This run uses the ASAP7 PDK with modified .lib files. The gates' delay, capacitance and power values were changed, so the results differ from those of the original ASAP7. The other PDK files (.lef, .gds, wire RC) are unchanged.

File: src/rtl/rv32i_types.sv
// rtl/rv32i_types.sv - shared RV32I pipeline types for the stall/flush controller
package rv32i_types;

    typedef enum logic {
        INIT,
        RUN
    } pipe_ctrl_state_t;

    typedef struct packed {
        logic load;
        logic flush;
    } stage_ctrl_t;

    localparam stage_ctrl_t STAGE_HOLD   = '{load: 1'b0, flush: 1'b0};
    localparam stage_ctrl_t STAGE_LOAD   = '{load: 1'b1, flush: 1'b0};
    localparam stage_ctrl_t STAGE_BUBBLE = '{load: 1'b0, flush: 1'b1};

endpackage

File: src/rtl/sat_counter.sv
// rtl/sat_counter.sv - up counter that sticks at its all-ones value
module sat_counter #(
    parameter int W = 32
) (
    input  logic         clk_i,
    input  logic         rst_ni,
    input  logic         inc,
    output logic [W-1:0] cnt
);

    always_ff @(posedge clk_i or negedge rst_ni) begin
        if (!rst_ni) begin
            cnt <= '0;
        end else if (inc && (cnt != {W{1'b1}})) begin
            cnt <= cnt + W'(1);
        end
    end

endmodule

File: src/rtl/pipeline_ctrl.sv
// rtl/pipeline_ctrl.sv - stall/flush controller for the 5-stage RV32I pipeline
module pipeline_ctrl
    import rv32i_types::*;
#(
    parameter int INIT_CYCLES = 2,
    parameter int CNT_W       = 32
) (
    input  logic             clk_i,
    input  logic             rst_ni,
    input  logic             imem_busy_i,
    input  logic             dmem_busy_i,
    input  logic [4:0]       id_rs1_i,
    input  logic [4:0]       id_rs2_i,
    input  logic             id_uses_rs1_i,
    input  logic             id_uses_rs2_i,
    input  logic [4:0]       ex_rd_i,
    input  logic             ex_is_load_i,
    input  logic             ex_redirect_i,
    output logic             pc_load_o,
    output logic             if_id_load_o,
    output logic             if_id_flush_o,
    output logic             id_ex_load_o,
    output logic             id_ex_flush_o,
    output logic             ex_mem_load_o,
    output logic             ex_mem_flush_o,
    output logic             mem_wb_load_o,
    output logic             mem_wb_flush_o,
    output logic [CNT_W-1:0] stall_cnt_o,
    output logic [CNT_W-1:0] flush_cnt_o
);

    pipe_ctrl_state_t state;
    logic [3:0]       init_cnt;
    logic             kill_q;
    logic             kill_d;
    logic             load_use;
    logic             pc_load;
    logic             flush_inc;
    logic             stall_inc;
    stage_ctrl_t      if_id, id_ex, ex_mem, mem_wb;

    assign load_use = ex_is_load_i && (ex_rd_i != 5'd0) &&
                      ((id_uses_rs1_i && (id_rs1_i == ex_rd_i)) ||
                       (id_uses_rs2_i && (id_rs2_i == ex_rd_i)));

    always_comb begin
        pc_load   = 1'b0;
        if_id     = STAGE_BUBBLE;
        id_ex     = STAGE_BUBBLE;
        ex_mem    = STAGE_BUBBLE;
        mem_wb    = STAGE_BUBBLE;
        kill_d    = kill_q;
        flush_inc = 1'b0;
        if (state == RUN) begin
            if (dmem_busy_i) begin
                // Freeze everything up to MEM; the redirect waits in the held EX stage
                if_id  = STAGE_HOLD;
                id_ex  = STAGE_HOLD;
                ex_mem = STAGE_HOLD;
            end else if (ex_redirect_i) begin
                pc_load   = 1'b1;
                ex_mem    = STAGE_LOAD;
                mem_wb    = STAGE_LOAD;
                flush_inc = 1'b1;
                if (imem_busy_i) begin
                    kill_d = 1'b1;
                end
            end else if (kill_q && !imem_busy_i) begin
                id_ex  = STAGE_LOAD;
                ex_mem = STAGE_LOAD;
                mem_wb = STAGE_LOAD;
                kill_d = 1'b0;
            end else if (load_use) begin
                if_id  = STAGE_HOLD;
                ex_mem = STAGE_LOAD;
                mem_wb = STAGE_LOAD;
            end else if (imem_busy_i) begin
                id_ex  = STAGE_LOAD;
                ex_mem = STAGE_LOAD;
                mem_wb = STAGE_LOAD;
            end else begin
                pc_load = 1'b1;
                if_id   = STAGE_LOAD;
                id_ex   = STAGE_LOAD;
                ex_mem  = STAGE_LOAD;
                mem_wb  = STAGE_LOAD;
            end
        end
    end

    assign stall_inc = (state == RUN) && !pc_load;

    always_ff @(posedge clk_i or negedge rst_ni) begin
        if (!rst_ni) begin
            state    <= INIT;
            init_cnt <= 4'd0;
            kill_q   <= 1'b0;
        end else begin
            kill_q <= kill_d;
            if (state == INIT) begin
                init_cnt <= init_cnt + 4'd1;
                if (init_cnt == 4'(INIT_CYCLES - 1)) begin
                    state <= RUN;
                end
            end
        end
    end

    sat_counter #(.W(CNT_W)) u_stall_cnt (
        .clk_i  (clk_i),
        .rst_ni (rst_ni),
        .inc    (stall_inc),
        .cnt    (stall_cnt_o)
    );

    sat_counter #(.W(CNT_W)) u_flush_cnt (
        .clk_i  (clk_i),
        .rst_ni (rst_ni),
        .inc    (flush_inc),
        .cnt    (flush_cnt_o)
    );

    assign pc_load_o      = pc_load;
    assign if_id_load_o   = if_id.load;
    assign if_id_flush_o  = if_id.flush;
    assign id_ex_load_o   = id_ex.load;
    assign id_ex_flush_o  = id_ex.flush;
    assign ex_mem_load_o  = ex_mem.load;
    assign ex_mem_flush_o = ex_mem.flush;
    assign mem_wb_load_o  = mem_wb.load;
    assign mem_wb_flush_o = mem_wb.flush;

endmodule
File: config.mk
export PLATFORM = asap7
export DESIGN_NAME = pipeline_ctrl
export DESIGN_NICKNAME = d
export VERILOG_FILES = /design/src/rtl/rv32i_types.sv /design/src/rtl/sat_counter.sv /design/src/rtl/pipeline_ctrl.sv
export SDC_FILE = /design/constraint.sdc
export NUM_CORES = 1
export LEC_CHECK = 0
export BC_NLDM_LIB_FILES = /design/modified/asap7sc7p5t_AO_RVT_FF_nldm_211120.lib /design/modified/asap7sc7p5t_INVBUF_RVT_FF_nldm_220122.lib /design/modified/asap7sc7p5t_OA_RVT_FF_nldm_211120.lib /design/modified/asap7sc7p5t_SIMPLE_RVT_FF_nldm_211120.lib /design/modified/asap7sc7p5t_SEQ_RVT_FF_nldm_220123.lib
export BUFFER_PORTS_ARGS = -buffer_cell BUFx2_ASAP7_75t_R
export CAP_MARGIN = 0
export CORE_MARGIN = 3
export CORE_UTILIZATION = 50
export CORNER = BC
export DETAILED_ROUTE_END_ITERATION = 10
export PLACE_DENSITY = 0.87
export SYNTH_ARGS = -nofsm -noshare
export SYNTH_HDL_FRONTEND = slang
export SYNTH_SLANG_ARGS = --single-unit
File: constraint.sdc
# times in ps, capacitances in fF
create_clock -name clk_i -period 350 [get_ports clk_i]
set_input_delay 87.5 -clock clk_i [delete_from_list [all_inputs] [get_ports clk_i]]
set_output_delay 87.5 -clock clk_i [all_outputs]
set_load 1 [all_outputs]
File: asap7_excerpts/config.mk
# From asap7/config.mk (excerpt)
# A value set with ?= is a default, which the design's own settings replace.
export DONT_USE_CELLS          = *x1p*_ASAP7* *xp*_ASAP7*
export DONT_USE_CELLS          += SDF* ICG*
export PLACE_DENSITY ?= 0.60
export MIN_ROUTING_LAYER       ?= M2
export MIN_CLK_ROUTING_LAYER   ?= M4
export MAX_ROUTING_LAYER       ?= M7
File: asap7_excerpts/tech.lef
# From asap7/lef/asap7_tech_1x_201209.lef (excerpt)
LAYER M1
  TYPE ROUTING ;
  DIRECTION VERTICAL ;
  PITCH 0.036 ;
  WIDTH 0.018 ;
END M1
LAYER M2
  TYPE ROUTING ;
  DIRECTION HORIZONTAL ;
  WIDTH 0.018 ;
  PITCH 0.045 0.036 ;
END M2
LAYER M3
  TYPE ROUTING ;
  DIRECTION VERTICAL ;
  PITCH 0.036 ;
  WIDTH 0.018 ;
END M3
LAYER M4
  TYPE ROUTING ;
  DIRECTION HORIZONTAL ;
  PITCH 0.048 ;
  WIDTH 0.024 ;
END M4
LAYER M5
  TYPE ROUTING ;
  DIRECTION VERTICAL ;
  PITCH 0.048 ;
  WIDTH 0.024 ;
END M5
LAYER M6
  TYPE ROUTING ;
  DIRECTION HORIZONTAL ;
  PITCH 0.064 ;
  WIDTH 0.032 ;
END M6
LAYER M7
  TYPE ROUTING ;
  DIRECTION VERTICAL ;
  PITCH 0.064 ;
  WIDTH 0.032 ;
  TYPE ROUTING ;
  DIRECTION VERTICAL ;
END M7
# From asap7/lef/asap7sc7p5t_28_R_1x_220121a.lef (excerpt)
SITE asap7sc7p5t
  CLASS CORE ;
  SIZE 0.054 BY 0.270 ;
END asap7sc7p5t
File: asap7_excerpts/setRC.tcl
# From asap7/setRC.tcl (excerpt)
# Resistance in kohm and capacitance in fF, per um of wire. Final timing uses extracted values instead.
set_layer_rc -layer M2 -resistance 4.62311E-02 -capacitance 1.84542E-01
set_layer_rc -layer M3 -resistance 3.63251E-02 -capacitance 1.53955E-01
set_layer_rc -layer M4 -resistance 2.03083E-02 -capacitance 1.89434E-01
set_layer_rc -layer M5 -resistance 1.93005E-02 -capacitance 1.71593E-01
set_layer_rc -layer M6 -resistance 1.18619E-02 -capacitance 1.76146E-01
set_layer_rc -layer M7 -resistance 1.25311E-02 -capacitance 1.47030E-01
set_wire_rc -signal -resistance 3.23151E-02 -capacitance 1.73323E-01
set_wire_rc -clock -resistance 5.13971E-02 -capacitance 1.44549E-01
File: asap7_excerpts/modified/cells.lib
/* modified .lib: these are not the original PDK's values */
/* An excerpt, not the whole library; the values are the modified ones that the flow read. It holds,
   for a selection of cell families, the type with the most total area after synthesis (run 1). Some
   cells of the worst setup path after synthesis (run 1) are included. Delay tables are given for
   some arcs of that path, cut to the rows and columns near its slews and loads. Where several
   tables fit an arc's edges, the slowest sets its delay; tables that set no delay on this path are
   left out. Further tables are examples, with their first few index points only. All files have the
   units and conditions of the first. Other cells, attributes and tables are omitted. */
/* /design/modified/asap7sc7p5t_AO_RVT_FF_nldm_211120.lib (modified) */
library (asap7sc7p5t_AO_RVT_FF_nldm_211120) {
  delay_model : table_lookup;
  capacitive_load_unit (1,ff);
  leakage_power_unit : "1pW";
  time_unit : "1ps";
  voltage_unit : "1V";
  nom_voltage : 0.77;
  lu_table_template (delay_template_7x7_x1) {
    variable_1 : input_net_transition;
    variable_2 : total_output_net_capacitance;
  }
  cell (AO32x2_ASAP7_75t_R) {
    area : 0.13122;
    pin (Y) {
      direction : output;
      function : "(A1 * A2 * A3) + (B1 * B2)";
      timing () {
        related_pin : "B1";
        timing_sense : positive_unate;
        timing_type : combinational;
        when : "(A1 * A2 * !A3 * B2)";
        cell_rise (delay_template_7x7_x1) {
          index_1 ("5, 10");
          index_2 ("1.44, 2.88");
          values ( \
            "28.7164, 32.9715", \
            "30.7435, 35.018" \
          );
        }
      }
    }
    pin (A1) {
      direction : input;
      capacitance : 0.561922;
      rise_capacitance : 0.557314;
      fall_capacitance : 0.561922;
    }
    pin (A2) {
      direction : input;
      capacitance : 0.469544;
      rise_capacitance : 0.469544;
      fall_capacitance : 0.466521;
    }
    pin (A3) {
      direction : input;
      capacitance : 0.517215;
      rise_capacitance : 0.517215;
      fall_capacitance : 0.513595;
    }
    pin (B1) {
      direction : input;
      capacitance : 0.487359;
      rise_capacitance : 0.487359;
      fall_capacitance : 0.487201;
    }
    pin (B2) {
      direction : input;
      capacitance : 0.443631;
      rise_capacitance : 0.443631;
      fall_capacitance : 0.438858;
    }
  }
  cell (AOI21x1_ASAP7_75t_R) {
    area : 0.11664;
    leakage_power () {
      value : 83.2164;
    }
    pin (Y) {
      direction : output;
      function : "(!A1 * !B) + (!A2 * !B)";
    }
    pin (A1) {
      direction : input;
      capacitance : 1.23979;
      rise_capacitance : 1.22328;
      fall_capacitance : 1.23979;
    }
    pin (A2) {
      direction : input;
      capacitance : 1.08977;
      rise_capacitance : 1.08884;
      fall_capacitance : 1.08977;
    }
    pin (B) {
      direction : input;
      capacitance : 1.24162;
      rise_capacitance : 1.24162;
      fall_capacitance : 1.23913;
    }
  }
}
/* /design/modified/asap7sc7p5t_INVBUF_RVT_FF_nldm_220122.lib (modified) */
library (asap7sc7p5t_INVBUF_RVT_FF_nldm_211120) {
  lu_table_template (delay_template_7x7_x1) {
    variable_1 : input_net_transition;
    variable_2 : total_output_net_capacitance;
  }
  power_lut_template (power_template_7x7_x1) {
    variable_1 : input_transition_time;
    variable_2 : total_output_net_capacitance;
  }
  cell (BUFx6f_ASAP7_75t_R) {
    area : 0.1458;
    leakage_power () {
      value : 169.605;
    }
    pin (Y) {
      direction : output;
      function : "A";
      timing () {
        related_pin : "A";
        timing_sense : positive_unate;
        timing_type : combinational;
        cell_rise (delay_template_7x7_x1) {
          index_1 ("5, 10");
          index_2 ("2.88, 5.76, 11.52");
          values ( \
            "15.0925, 17.3857, 21.3513", \
            "17.2195, 19.5012, 23.4324" \
          );
        }
      }
    }
    pin (A) {
      direction : input;
      capacitance : 0.906549;
      rise_capacitance : 0.906549;
      fall_capacitance : 0.904142;
    }
  }
  cell (INVx1_ASAP7_75t_R) {
    area : 0.04374;
    leakage_power () {
      value : 40.7702;
    }
    pin (Y) {
      direction : output;
      function : "!A";
      timing () {
        related_pin : "A";
        timing_sense : negative_unate;
        timing_type : combinational;
        cell_rise (delay_template_7x7_x1) {
          index_1 ("5, 10");
          index_2 ("0.72, 1.44, 2.88");
          values ( \
            "4.7877, 6.60815, 10.1729", \
            "6.15016, 8.15834, 11.707" \
          );
        }
      }
      internal_power () {
        related_pin : "A";
        rise_power (power_template_7x7_x1) {
          index_1 ("5, 10, 20");
          index_2 ("0.72, 1.44, 2.88");
          values ( \
            "0.170164, 0.175253, 0.179429", \
            "0.163839, 0.166902, 0.170002", \
            "0.166048, 0.167245, 0.168244" \
          );
        }
      }
    }
    pin (A) {
      direction : input;
      capacitance : 0.55381;
      rise_capacitance : 0.553779;
      fall_capacitance : 0.55381;
    }
  }
}
/* /design/modified/asap7sc7p5t_OA_RVT_FF_nldm_211120.lib (modified) */
library (asap7sc7p5t_OA_RVT_FF_nldm_211120) {
  lu_table_template (delay_template_7x7_x1) {
    variable_1 : input_net_transition;
    variable_2 : total_output_net_capacitance;
  }
  cell (OA21x2_ASAP7_75t_R) {
    area : 0.10206;
    pin (Y) {
      direction : output;
      function : "(A1 * B) + (A2 * B)";
      timing () {
        related_pin : "B";
        timing_sense : positive_unate;
        timing_type : combinational;
        when : "(A1 * !A2)";
        cell_rise (delay_template_7x7_x1) {
          index_1 ("5, 10, 20");
          index_2 ("1.44, 2.88, 5.76");
          values ( \
            "19.3025, 22.3381, 27.5487", \
            "20.3951, 23.4287, 28.6397", \
            "22.5286, 25.558, 30.7732" \
          );
        }
      }
    }
    pin (A1) {
      direction : input;
      capacitance : 0.531787;
      rise_capacitance : 0.524703;
      fall_capacitance : 0.531787;
    }
    pin (A2) {
      direction : input;
      capacitance : 0.557701;
      rise_capacitance : 0.557701;
      fall_capacitance : 0.557642;
    }
    pin (B) {
      direction : input;
      capacitance : 0.547236;
      rise_capacitance : 0.547236;
      fall_capacitance : 0.541157;
    }
  }
  cell (OAI21x1_ASAP7_75t_R) {
    area : 0.11664;
    leakage_power () {
      value : 59.5235;
    }
    pin (Y) {
      direction : output;
      function : "(!A1 * !A2) + (!B)";
    }
    pin (A1) {
      direction : input;
      capacitance : 1.06572;
      rise_capacitance : 1.06572;
      fall_capacitance : 1.05343;
    }
    pin (A2) {
      direction : input;
      capacitance : 0.927871;
      rise_capacitance : 0.926745;
      fall_capacitance : 0.927871;
    }
    pin (B) {
      direction : input;
      capacitance : 1.18585;
      rise_capacitance : 1.18531;
      fall_capacitance : 1.18585;
    }
  }
}
/* /design/modified/asap7sc7p5t_SIMPLE_RVT_FF_nldm_211120.lib (modified) */
library (asap7sc7p5t_SIMPLE_RVT_FF_nldm_250407) {
  lu_table_template (delay_template_7x7) {
    variable_1 : input_net_transition;
    variable_2 : total_output_net_capacitance;
  }
  power_lut_template (power_template_7x7) {
    variable_1 : input_transition_time;
    variable_2 : total_output_net_capacitance;
  }
  cell (AND2x2_ASAP7_75t_R) {
    area : 0.08748;
    cell_leakage_power : 84.9922;
    leakage_power () {
      value : 84.9922;
    }
    pin (Y) {
      direction : output;
      function : "(A * B)";
      timing () {
        related_pin : "B";
        timing_sense : positive_unate;
        timing_type : combinational;
        cell_rise (delay_template_7x7) {
          index_1 ("5, 10, 20, 40");
          index_2 ("1.44, 2.88");
          values ( \
            "15.8623, 18.5998", \
            "17.4481, 20.1736", \
            "20.3547, 23.0788", \
            "24.198, 26.9772" \
          );
        }
      }
    }
    pin (A) {
      direction : input;
      capacitance : 0.424145;
      rise_capacitance : 0.424145;
      fall_capacitance : 0.415677;
    }
    pin (B) {
      direction : input;
      capacitance : 0.432758;
      rise_capacitance : 0.432104;
      fall_capacitance : 0.432758;
    }
  }
  cell (AND4x1_ASAP7_75t_R) {
    area : 0.10206;
    pin (Y) {
      direction : output;
      function : "(A * B * C * D)";
      timing () {
        related_pin : "C";
        timing_sense : positive_unate;
        timing_type : combinational;
        cell_rise (delay_template_7x7) {
          index_1 ("5, 10");
          index_2 ("0.72, 1.44, 2.88");
          values ( \
            "23.1385, 26.284, 31.5633", \
            "23.958, 27.1061, 32.3746" \
          );
        }
      }
    }
    pin (A) {
      direction : input;
      capacitance : 0.493193;
      rise_capacitance : 0.492291;
      fall_capacitance : 0.493193;
    }
    pin (B) {
      direction : input;
      capacitance : 0.460394;
      rise_capacitance : 0.460394;
      fall_capacitance : 0.452487;
    }
    pin (C) {
      direction : input;
      capacitance : 0.459083;
      rise_capacitance : 0.459083;
      fall_capacitance : 0.450474;
    }
    pin (D) {
      direction : input;
      capacitance : 0.472542;
      rise_capacitance : 0.472542;
      fall_capacitance : 0.463386;
    }
  }
  cell (NAND2x1_ASAP7_75t_R) {
    area : 0.08748;
    cell_leakage_power : 61.3392;
    leakage_power () {
      value : 61.3392;
    }
    pin (Y) {
      direction : output;
      function : "(!A) + (!B)";
      timing () {
        related_pin : "A";
        timing_sense : negative_unate;
        timing_type : combinational;
        cell_rise (delay_template_7x7) {
          index_1 ("5, 10, 20");
          index_2 ("0.72, 1.44, 2.88");
          values ( \
            "10.3141, 12.9771, 18.1536", \
            "12.494, 15.1729, 20.3846", \
            "16.3514, 19.5389, 24.9561" \
          );
        }
      }
    }
    pin (A) {
      direction : input;
      capacitance : 0.722917;
      rise_capacitance : 0.722917;
      fall_capacitance : 0.700358;
    }
    pin (B) {
      direction : input;
      capacitance : 0.723969;
      rise_capacitance : 0.72289;
      fall_capacitance : 0.723969;
    }
  }
  cell (NOR2x1_ASAP7_75t_R) {
    area : 0.08748;
    cell_leakage_power : 52.2951;
    leakage_power () {
      value : 52.2951;
    }
    pin (Y) {
      direction : output;
      function : "(!A * !B)";
      timing () {
        related_pin : "A";
        timing_sense : negative_unate;
        timing_type : combinational;
        cell_rise (delay_template_7x7) {
          index_1 ("5, 10, 20");
          index_2 ("0.72, 1.44");
          values ( \
            "7.34494, 9.38989", \
            "8.66425, 10.7745", \
            "10.3639, 12.8799" \
          );
        }
      }
    }
    pin (A) {
      direction : input;
      capacitance : 0.762608;
      rise_capacitance : 0.736925;
      fall_capacitance : 0.762608;
    }
    pin (B) {
      direction : input;
      capacitance : 0.772933;
      rise_capacitance : 0.772933;
      fall_capacitance : 0.771561;
    }
  }
  cell (OR2x2_ASAP7_75t_R) {
    area : 0.08748;
    pin (Y) {
      direction : output;
      function : "(A) + (B)";
      timing () {
        related_pin : "B";
        timing_sense : positive_unate;
        timing_type : combinational;
        cell_rise (delay_template_7x7) {
          index_1 ("10, 20, 40");
          index_2 ("1.44, 2.88");
          values ( \
            "12.4857, 14.4325", \
            "14.79, 16.7346", \
            "17.9971, 19.9941" \
          );
        }
      }
    }
    pin (A) {
      direction : input;
      capacitance : 0.447813;
      rise_capacitance : 0.437979;
      fall_capacitance : 0.447813;
    }
    pin (B) {
      direction : input;
      capacitance : 0.446193;
      rise_capacitance : 0.446193;
      fall_capacitance : 0.445747;
    }
  }
  cell (OR3x1_ASAP7_75t_R) {
    area : 0.08748;
    cell_leakage_power : 70.6225;
    leakage_power () {
      value : 70.6225;
    }
    pin (Y) {
      direction : output;
      function : "(A) + (B) + (C)";
    }
    pin (A) {
      direction : input;
      capacitance : 0.509882;
      rise_capacitance : 0.509882;
      fall_capacitance : 0.508924;
    }
    pin (B) {
      direction : input;
      capacitance : 0.478286;
      rise_capacitance : 0.469139;
      fall_capacitance : 0.478286;
    }
    pin (C) {
      direction : input;
      capacitance : 0.504089;
      rise_capacitance : 0.493867;
      fall_capacitance : 0.504089;
    }
  }
  cell (TIEHIx1_ASAP7_75t_R) {
    area : 0.04374;
    cell_leakage_power : 1.08971;
    leakage_power () {
      value : 1.08971;
    }
    pin (H) {
      direction : output;
      function : "1";
    }
  }
  cell (XNOR2x2_ASAP7_75t_R) {
    area : 0.16038;
    cell_leakage_power : 108.055;
    leakage_power () {
      value : 108.055;
    }
    pin (Y) {
      direction : output;
      function : "(A * B) + (!A * !B)";
      timing () {
        related_pin : "A";
        timing_sense : non_unate;
        timing_type : combinational;
        cell_rise (delay_template_7x7) {
          index_1 ("5, 10");
          index_2 ("1.44, 2.88, 5.76");
          values ( \
            "21.5647, 23.9228, 28.1564", \
            "22.7663, 25.13, 29.3594" \
          );
        }
      }
      internal_power () {
        related_pin : "B";
        rise_power (power_template_7x7) {
          index_1 ("5, 10, 20");
          index_2 ("1.44, 2.88");
          values ( \
            "1.37095, 1.39258", \
            "1.35785, 1.37819", \
            "1.34991, 1.37066" \
          );
        }
      }
    }
    pin (A) {
      direction : input;
      capacitance : 0.725101;
      rise_capacitance : 0.720806;
      fall_capacitance : 0.725101;
    }
    pin (B) {
      direction : input;
      capacitance : 0.679608;
      rise_capacitance : 0.679608;
      fall_capacitance : 0.615205;
    }
  }
}
/* /design/modified/asap7sc7p5t_SEQ_RVT_FF_nldm_220123.lib (modified) */
library (asap7sc7p5t_SEQ_RVT_FF_nldm_220123) {
  lu_table_template (delay_template_7x7) {
    variable_1 : input_net_transition;
    variable_2 : total_output_net_capacitance;
  }
  power_lut_template (passive_power_template_7x1) {
    variable_1 : input_transition_time;
  }
  cell (DFFASRHQNx1_ASAP7_75t_R) {
    area : 0.37908;
    leakage_power () {
      value : 215.458;
    }
    pin (QN) {
      direction : output;
      function : "IQN";
      timing () {
        related_pin : "CLK";
        timing_sense : non_unate;
        timing_type : rising_edge;
        cell_rise (delay_template_7x7) {
          index_1 ("5, 10");
          index_2 ("0.72, 1.44, 2.88");
          values ( \
            "35.8356, 39.2615, 44.9162", \
            "37.3052, 40.741, 46.3984" \
          );
        }
      }
    }
    pin (CLK) {
      direction : input;
      capacitance : 0.467931;
      rise_capacitance : 0.467931;
      fall_capacitance : 0.467751;
      internal_power () {
        when : "(!D * !RESETN * !SETN * !QN)";
        rise_power (passive_power_template_7x1) {
          index_1 ("5, 10");
          values ( \
            "0.377985, 0.372516" \
          );
        }
      }
    }
    pin (D) {
      direction : input;
      capacitance : 0.579789;
      rise_capacitance : 0.579789;
      fall_capacitance : 0.577075;
    }
    pin (RESETN) {
      direction : input;
      capacitance : 0.746705;
      rise_capacitance : 0.746705;
      fall_capacitance : 0.744282;
    }
    pin (SETN) {
      direction : input;
      capacitance : 1.08295;
      rise_capacitance : 1.08076;
      fall_capacitance : 1.08295;
    }
    ff (IQN,IQNN) {
      clear : "!SETN";
      clocked_on : "CLK";
      next_state : "!D";
      preset : "!RESETN";
    }
  }
}
(results with the modified .lib)
; Yosys cells after proc, flatten, opt, wreduce, memory -nomap -nowiden
; Cells that the tools add are included.
[op_classes]
n_addsub = 3
n_eq_ne = 6
mux = 29
n_bitwise = 1
n_reduce_logical = 14
[op_table]
columns = operator, count
row1 = $add 32x1->32 const B, 2
row2 = $ne 32x32->1 const B, 2
row3 = $mux 2, 15
row4 = $mux 1, 14
row5 = $eq 5x5->1, 2
row6 = $logic_and 1x1->1, 8
row7 = $reduce_bool 5->1, 1
row8 = $add 4x1->4 const B, 1
row9 = $eq 4x1->1 const B, 1
row10 = $reduce_and 4->1, 1
row11 = $logic_not 1->1, 2
row12 = $ne 2x2->1 const B, 1
row13 = $reduce_bool 2->1, 1
row14 = $logic_or 1x1->1, 1
row15 = $not 1->1, 1
[word_totals]
reg_bits = 70
inputBits = 23
out_inout_bits = 73
wordCells = 58

; Logic depth before layout (Yosys ltp)
; Gate-level depths: netlist (run 1).
[logic_depth]
ltp_word = 12
depth_mapped = 10
ltp_nobuf = 8

; Hierarchy
; Synthesis (run 1) repeated with hierarchy kept, for this count alone.
[hier_totals]
hier_cells = 423
hier_area_um2 = 62.169
[modules_own_cells]
columns = mod, instances, cells_per_inst, area_per_inst_um2, seq_area_each_um2
row1 = sat_counter, 2, 179, 26.623, 12.131
row2 = pipeline_ctrl, 1, 65, 8.923, 2.274

; Worst setup path after synthesis (run 1)
; No wires, ideal clock.
[synth_timing]
path_kind = input-to-output
start = input ex_rd_i[2]
end = output id_ex_flush_o
t_arrival_ps = 227.7
t_required_ps = 262.5
setup_slack_ps = 34.8
stages = 7
path_buffers = 0
cell_sequence = XNOR2x2 > AND4x1 > AO32x2 > AND2x2 > OA21x2 > OR2x2 > AO21x1
[synth_via]
elab_chain_cells = 9
word_cells_on_any_way = 13
classes_between = eq/ne (2) / mux (5) / reduce/logical (6)
[synth_rtl]
columns = item, line_no
row1 = from (decl), pipeline_ctrl.sv:16  ; input logic [4:0] ex_rd_i,
row2 = "$eq 5x5->1, on equally long branches", "pipeline_ctrl.sv:43, pipeline_ctrl.sv:44"
row3 = "$logic_and 1x1->1, on equally long branches", "pipeline_ctrl.sv:43, pipeline_ctrl.sv:44"
row4 = $logic_or 1x1->1, pipeline_ctrl.sv:43  ; ((id_uses_rs1_i && (id_rs1_i == ex_rd_i)) ||
row5 = $logic_and 1x1->1 *, pipeline_ctrl.sv:42  ; assign load_use = ex_is_load_i && (ex_rd_i != 5'd0) &&
row6 = $mux 2 *, pipeline_ctrl.sv:73  ; end else if (load_use) begin
row7 = $mux 2 *, pipeline_ctrl.sv:68  ; end else if (kill_q && !imem_busy_i) begin
row8 = $mux 2 *, pipeline_ctrl.sv:60  ; end else if (ex_redirect_i) begin
row9 = $mux 2 *, pipeline_ctrl.sv:55  ; if (dmem_busy_i) begin
row10 = $mux 2 *, pipeline_ctrl.sv:54  ; if (state == RUN) begin
row11 = to (decl), pipeline_ctrl.sv:23  ; output logic id_ex_flush_o,
; Mark *: on every way between the ends. The rest lies on a longest branch, timed or not.

; Worst setup path after layout (run 1)
[layout_timing]
start = input ex_rd_i[1]
end = output id_ex_flush_o
; Same word-level chain as after synthesis.

; The excerpt's cells in the synthesized netlist (run 1)
[synth_cell_usage]
columns = cell, count, total_area_um2
row1 = DFFASRHQNx1, 70, 26.536
row2 = XNOR2x2, 40, 6.415
row3 = INVx1, 71, 3.106
row4 = OR3x1, 25, 2.187
row5 = AND2x2, 19, 1.662
row6 = OAI21x1, 14, 1.633
row7 = NOR2x1, 14, 1.225
row8 = OR2x2, 14, 1.225
row9 = OA21x2, 7, 0.714
row10 = AND4x1, 4, 0.408
row11 = AOI21x1, 3, 0.350
row12 = NAND2x1, 4, 0.350
row13 = BUFx6f, 2, 0.292
row14 = AO32x2, 1, 0.131
row15 = TIEHIx1, 1, 0.044
row16 = other types (15), 67, 8.150
row17 = all cells, 356, 54.427

; Worst setup path after synthesis (run 1), arc by arc
; No wires, ideal clock.
[synth_launch]
path_kind = input-to-output
port_arrival_ps = 87.5
[synth_arcs]
columns = cell, arc, edges, input_slew_ps, load_cap_fF, arc_delay_ps
row1 = XNOR2x2, A to Y, fall to rise, 0.0, 0.46, 18.8
row2 = AND4x1, C to Y, rise to rise, 6.3, 0.49, 22.3
row3 = AO32x2, B1 to Y, rise to rise, 9.8, 1.66, 31.3
row4 = AND2x2, B to Y, rise to rise, 16.2, 1.02, 18.4
row5 = OA21x2, B to Y, rise to rise, 8.0, 1.35, 19.8
row6 = OR2x2, B to Y, rise to rise, 10.2, 0.63, 11.4
row7 = AO21x1, A2 to Y, rise to rise, 4.9, 1.00, 18.1
[synth_path_end]
t_arrival_ps = 227.7
t_required_ps = 262.5
setup_slack_ps = 34.8

(results with the modified .lib)
==> impl_metrics.toml, run 1 <==
[timing]
finalMaxSlewViolations = 0
fin_ws_ps = 2.500
fin_crit_ps = 347.5
finalSetupTns_ps = 0
finalCritPeriodShare = 0.9929
maxSlewHeadroom = 0.5858
worst_slew_pin_slew_ps = 132.5
holdWs_ps = 37.84
worst_clock_skew_ps = 5.893
rsz0062_at_grt = "yes"
hold_viol = 0
setup_viol = 0
fmax_mhz = 2878

[synthesis]
yosysMostFrequentCell = "INVx1"
synth_top_area_frac = 0.4875
synth_commonest_cells = "71 x INVx1, 70 x DFFASRHQNx1, 40 x XNOR2x2"
synth_largest_area_cell = "DFFASRHQNx1"
ys_seq_elements = 70
yosys_warnings = 1
syn_area_um2 = 54.43
ys_types = 30
syn_avg_cell_area_um2 = 0.1529
syn_inst = 356
synth_area_leaders = "DFFASRHQNx1 49%, XNOR2x2 12%, INVx1 5.7%, XNOR2x1 4.5%, OR3x1 4.0%"
yosysSeqAreaShare = 0.4875
async_reset_ff_frac = 1.000
synth_flop_cell = "DFFASRHQNx1"

[clocking]
clk_path_buf_depth = 2
cts_root_buffer = "BUFx2"
clk_latency_ps = 61
clock-sinks = 70
cts_max_level = 3
clk_pin_slew_ps = 35
cts_tree = "built"
cts_hold_buf = 0
cts_made_buffers = 9

[setup_path]
critPathLaunchType = "primary input"
rrSetupSlack_ps = 83
worstSetupEndpointType = "output port"
worstReg2RegStart = "u_flush_cnt.cnt[11]"
worstPathMaxFanout = 3
crit_type = "in2out"
cp_data_arrival_time_ps = 260
reg2reg_to = "u_flush_cnt.cnt[25]"
rr_worst_depth = 7
required_ps = 263

[drt]
via_per_inst = 6.107
wl_per_cell_um = 1.979
drt_iter0_markers = 78
route.m4.wl_um = 200
drt-m2-wl_um = 356
totalWireLength_mm = 1.205
firstDrtPassIters = 3
drt.antenna.violating_nets = 0
dr_total_vias = 3719
drc = 0
dr_wl_m3_um = 555

[placement]
routabilityCongestion = 0.5040
hpwl_um = 998.3
place_ws_ps = -4.711
io_buffers = 95

[die]
io_pins = 96
core_area_um2 = 103.6
initial_core_util = 0.5255
die_w_um = 16.43
die_area_um2 = 270.0
rows = 37
die_height_um = 16.43

[run]
maxCapViolCount = 0

[hold_path]
worstHoldPathType = "reg2reg"
hold_end = "u_stall_cnt.cnt[31]"
min_from = "u_stall_cnt.cnt[31]"
whs_path_depth = 1

[pwr]
ir_drop_uv = 7537
power.density_nw_per_um2 = 14060
cellLeakagePower_nw = 32.87

[cells_and_area]
fillCellCount = 525
drive_gt1_frac = 0.3794
fin_nets = 553
multiInputGateArea_um2 = 24.01
area_delta_synth_final_pct = 26.31
diodes = 0
seq_area_um2 = 26.54
post-route-util = 0.6637

[status]
outcome = "finished, final reports clean"

[global_route]
grt_use_total = 0.05458
grt_pass1_vias = 3612
grt_overflow_total = 0
grt_max_degree = 33
grt_pass1_wl_mm = 1.873
-- registers in the layout (all words and copies together), names as in the netlist --
signal           flops
u_stall_cnt.cnt     32
kill_q               1
u_flush_cnt.cnt     32
init_cnt             4
state                1
-- layer usage --
metal	part of all wire	vias to the layer above	global-route usage
M7	0	-	0
M6	0	0	0
M5	0.076	0	0.02827
M4	0.17	57	0.04366
M3	0.46	213	0.1019
M2	0.30	2046	0.09681
M1	-	1403	-
-- worst max path at each step --
| stage | from | endpoint |
|---|---|---|
| 2_1_floorplan | ex_rd_i[2] | id_ex_flush_o |
| 3_3_place_gp | ex_rd_i[2] | id_ex_flush_o |
| 3_5_place_dp | ex_rd_i[2] | id_ex_flush_o |
| 4_1_cts | ex_rd_i[2] | id_ex_flush_o |
| 5_1_grt | ex_rd_i[1] | id_ex_flush_o |
| 6_report | ex_rd_i[1] | id_ex_flush_o |
-- cell families (layout without fill, tap and decap cells) --
family,count (synthesis),count (layout),synth area share
AOI/OAI and AO/OA,31,31,0.06402
xor gates and xnor gates,56,56,0.1688
buffers and inverters,79,189,0.07152
DFF,70,70,0.4875
other,1,70,0.0008036
and+or+nand+nor,119,119,0.2073
-- repair_timing --
item	CTS	global route
setup buffers	0	0
pin swaps	6	8
resized for setup	8	13
endpoints found under the setup margin	2	2
-- cell type report --
type                    count  share of cell area
clock buffers              11             0.01930
flip-flops and latches     70              0.3860
inverters                  72             0.04666
clock inverters             5            0.005938
repair buffers            101              0.1169
well taps                  74             0.03139
multi-input cells         206              0.3493
tie cells                  70             0.04454
-- worst max-delay path: stages --
cell and delay [ps]:
BUFx12f 13, XNOR2x2 21, AND4x1 23, AO32x2 31, AND2x4 17, OA21x2 20, OR2x2 12, AO21x1 16
BUFx3 18
-- power breakdown --
| part | leakage [nW] | switching (W) | internal (W) |
|---|---|---|---|
| clock | 1.07 | 0.000105 | 0.000144 |
| combinational | 22.5 | 0.000104 | 0.000191 |
| sequential | 9.34 | 0.0000509 | 0.000372 |
-- metrics by stage --
stage	total power (W)	area (µm²)	std cells
after detailed placement	0.0007290	66.43	593
final	0.0009668	68.74	609
after global placement	0.0007234	66.43	593
after floorplan	0.0006106	57.45	425
after CTS	0.0009738	68.34	609
after global routing	0.001004	68.74	609
-- placed cells by master, fill, tap and decap left out, drive strengths merged --
master and instances:
OAI21 14, OR2 14, OR4 21, OR5 12, DFFASRHQN 70, XOR2 2
BUF 112, NOR3 1, OA21 7, XNOR2 54, INV 77, NAND2 4
NAND3 1, OR3 26, AND2 19, AO32 1, NOR2 14, AOI21 3
AO21 3, AND3 3, AOI22 1, OA211 1, AO22 1, TIEHI 70
AND4 4
(Power assumes the default switching activity.)
==> run 2, diff against run 1 <==
--- a/config.mk
+++ b/config.mk
@@ -6,13 +6,13 @@
 export NUM_CORES = 1
 export LEC_CHECK = 0
 export BC_NLDM_LIB_FILES = /design/modified/asap7sc7p5t_AO_RVT_FF_nldm_211120.lib /design/modified/asap7sc7p5t_INVBUF_RVT_FF_nldm_220122.lib /design/modified/asap7sc7p5t_OA_RVT_FF_nldm_211120.lib /design/modified/asap7sc7p5t_SIMPLE_RVT_FF_nldm_211120.lib /design/modified/asap7sc7p5t_SEQ_RVT_FF_nldm_220123.lib
-export BUFFER_PORTS_ARGS = -buffer_cell BUFx2_ASAP7_75t_R
 export CAP_MARGIN = 0
 export CORE_MARGIN = 3
 export CORE_UTILIZATION = 50
 export CORNER = BC
 export DETAILED_ROUTE_END_ITERATION = 10
-export PLACE_DENSITY = 0.87
+export DONT_BUFFER_PORTS = 1
+export PLACE_DENSITY = 0.79
 export SYNTH_ARGS = -nofsm -noshare
 export SYNTH_HDL_FRONTEND = slang
 export SYNTH_SLANG_ARGS = --single-unit
(results with the modified .lib)
==> run 2 against run 1 <==
- first-iteration DRC count is 1.3% higher
- utilization is 7.9 points lower
- combinational power is 33% lower
- via count is 12% lower
- global-route usage is 0.45 points lower
- highest routed layer unchanged
==> impl_metrics.toml, run 2 (synthesized netlist as in run 1, its figures left out) <==
[drt]
dr_wl_m3_um = 508
drt-m2-wl_um = 340
via_per_inst = 6.463
route.m4.wl_um = 169
firstDrtPassIters = 3
totalWireLength_mm = 1.116
wl_per_cell_um = 2.197
drt.antenna.violating_nets = 0
dr_total_vias = 3283
drt_iter0_markers = 79
highest_layer = "M5"
drc = 0

[clocking]
cts_made_buffers = 9
cts_tree = "built"
clock-sinks = 70
clk_pin_slew_ps = 30
clk_path_buf_depth = 2
cts.repair.resized = 0
cts_max_level = 3
cts_root_buffer = "BUFx2"
post-cts-setup-buffer-count = 0
clk_latency_ps = 60
cts_hold_buf = 0

[timing]
fin_crit_ps = 321.9
rsz0062_at_grt = "no"
setup_viol = 0
worst_clock_skew_ps = 5.928
fin_ws_ps = 28.11
fmax_mhz = 3107
worst_slew_pin_slew_ps = 92.84
finalMaxSlewViolations = 0
maxSlewHeadroom = 0.7099
finalSetupTns_ps = 0
hold_viol = 0
finalCritPeriodShare = 0.9197

[placement]
routabilityCongestion = 0.5410
place_ws_ps = 26.49
hpwl_um = 911.6
dp_cells = 492
io_buffers = 0

[setup_path]
required_ps = 263
slowest_delay_ps = 32
rr_worst_depth = 7
cp_num_buf_inv = 0
crit_type = "in2out"
path_cells = "XNOR2x2, AND4x1, AO32x2, AND2x2, OA21x2, OR2x2, AO21x1"
worstSetupEndpointType = "output port"
critPathLaunchType = "primary input"
path_delay_family = "compound AO/OA/AOI/OAI gates"
cp_data_arrival_time_ps = 234
cp.depth = 7
worstPathMaxFanout = 3
crit_slowest_cell = "AO32x2"

[global_route]
grt_max_degree = 71
grt_pass1_vias = 3066
grt_overflow_total = 0
grt_pass1_wl_mm = 1.695
grt_use_total = 0.05008

[run]
maxCapViolCount = 0

[die]
core_area_um2 = 103.6
rows = 37
die_area_um2 = 270.0
die_w_um = 16.43
io_pins = 96
die_height_um = 16.43
initial_core_util = 0.5255

[cells_and_area]
drive_gt1_frac = 0.2350
diodes = 0
seq_area_um2 = 26.54
area_delta_synth_final_pct = 11.25
fin_nets = 452
final_cell_mix = "71 x INVx1, 70 x DFFASRHQNx1, 70 x TIEHIx1"
fillCellCount = 530
multiInputGateArea_um2 = 23.95
fin_cells = 508
reg_top3 = "u_flush_cnt.cnt (32), u_stall_cnt.cnt (32), init_cnt (4)"
mostFrequentLayoutCell = "INVx1"

[pwr]
power.density_nw_per_um2 = 14090
finalPower_w = 0.0008534
cellLeakagePower_nw = 28.41
ir_drop_uv = 8335

[status]
outcome = "finished, final reports clean"

[hold_path]
worstHoldPathType = "in2async"
[run 2: changes by cell type in the layout (fill, tap and decap cells not counted), sizes merged]
cell,change
BUF,-100
INV,-1
[run 2: cell type report]
class / instances / area share
Clock buffer: 12 / 0.02095
Clock inverter: 4 / 0.006020
Inverter: 72 / 0.05297
Multi-Input combinational cell: 206 / 0.3956
Sequential cell: 70 / 0.4382
Tap cell: 74 / 0.03564
Tie cell: 70 / 0.05057
[run 2: worst paths after layout]
path | startpoint | to | slack (ps)
max in group asynchronous | rst_ni | u_flush_cnt.cnt[24] | 310
worst max-delay path | ex_rd_i[2] | id_ex_flush_o | 28
worst min-delay path | rst_ni | u_stall_cnt.cnt[22] | 9
min in group clk_i | imem_busy_i | kill_q | 31
worst min register to register | u_stall_cnt.cnt[8] | u_stall_cnt.cnt[8] | 38
worst max register to register | u_flush_cnt.cnt[10] | u_flush_cnt.cnt[25] | 80
[run 2: power by group]
part | total (W) | internal (W) | switching (W)
Sequential | 0.000422 | 0.000372 | 0.0000506
Clock | 0.000232 | 0.000130 | 0.000102
Combinational | 0.000199 | 0.000113 | 0.0000855
Total | 0.000853 | 0.000615 | 0.000238
[run 2: per-layer routing]
| metal | global-route usage | vias to the layer above |
|---|---|---|
| M3 | 0.09330 | 205 |
| M4 | 0.03765 | 70 |
| M2 | 0.08828 | 1809 |
| M7 | 0 | - |
| M5 | 0.02931 | 0 |
| M6 | 0 | 0 |
| M1 | - | 1199 |
[run 2: per-stage QoR]
step                instance area [µm²]    util  hold slack (ps)
floorplan                         57.45       -            36.37
global placement                  58.92  0.5688            37.73
detailed placement                58.92  0.5688            38.36
CTS                               60.55  0.5846            6.075
global route                      60.55  0.5846            2.311
finish                            60.55  0.5846            8.992
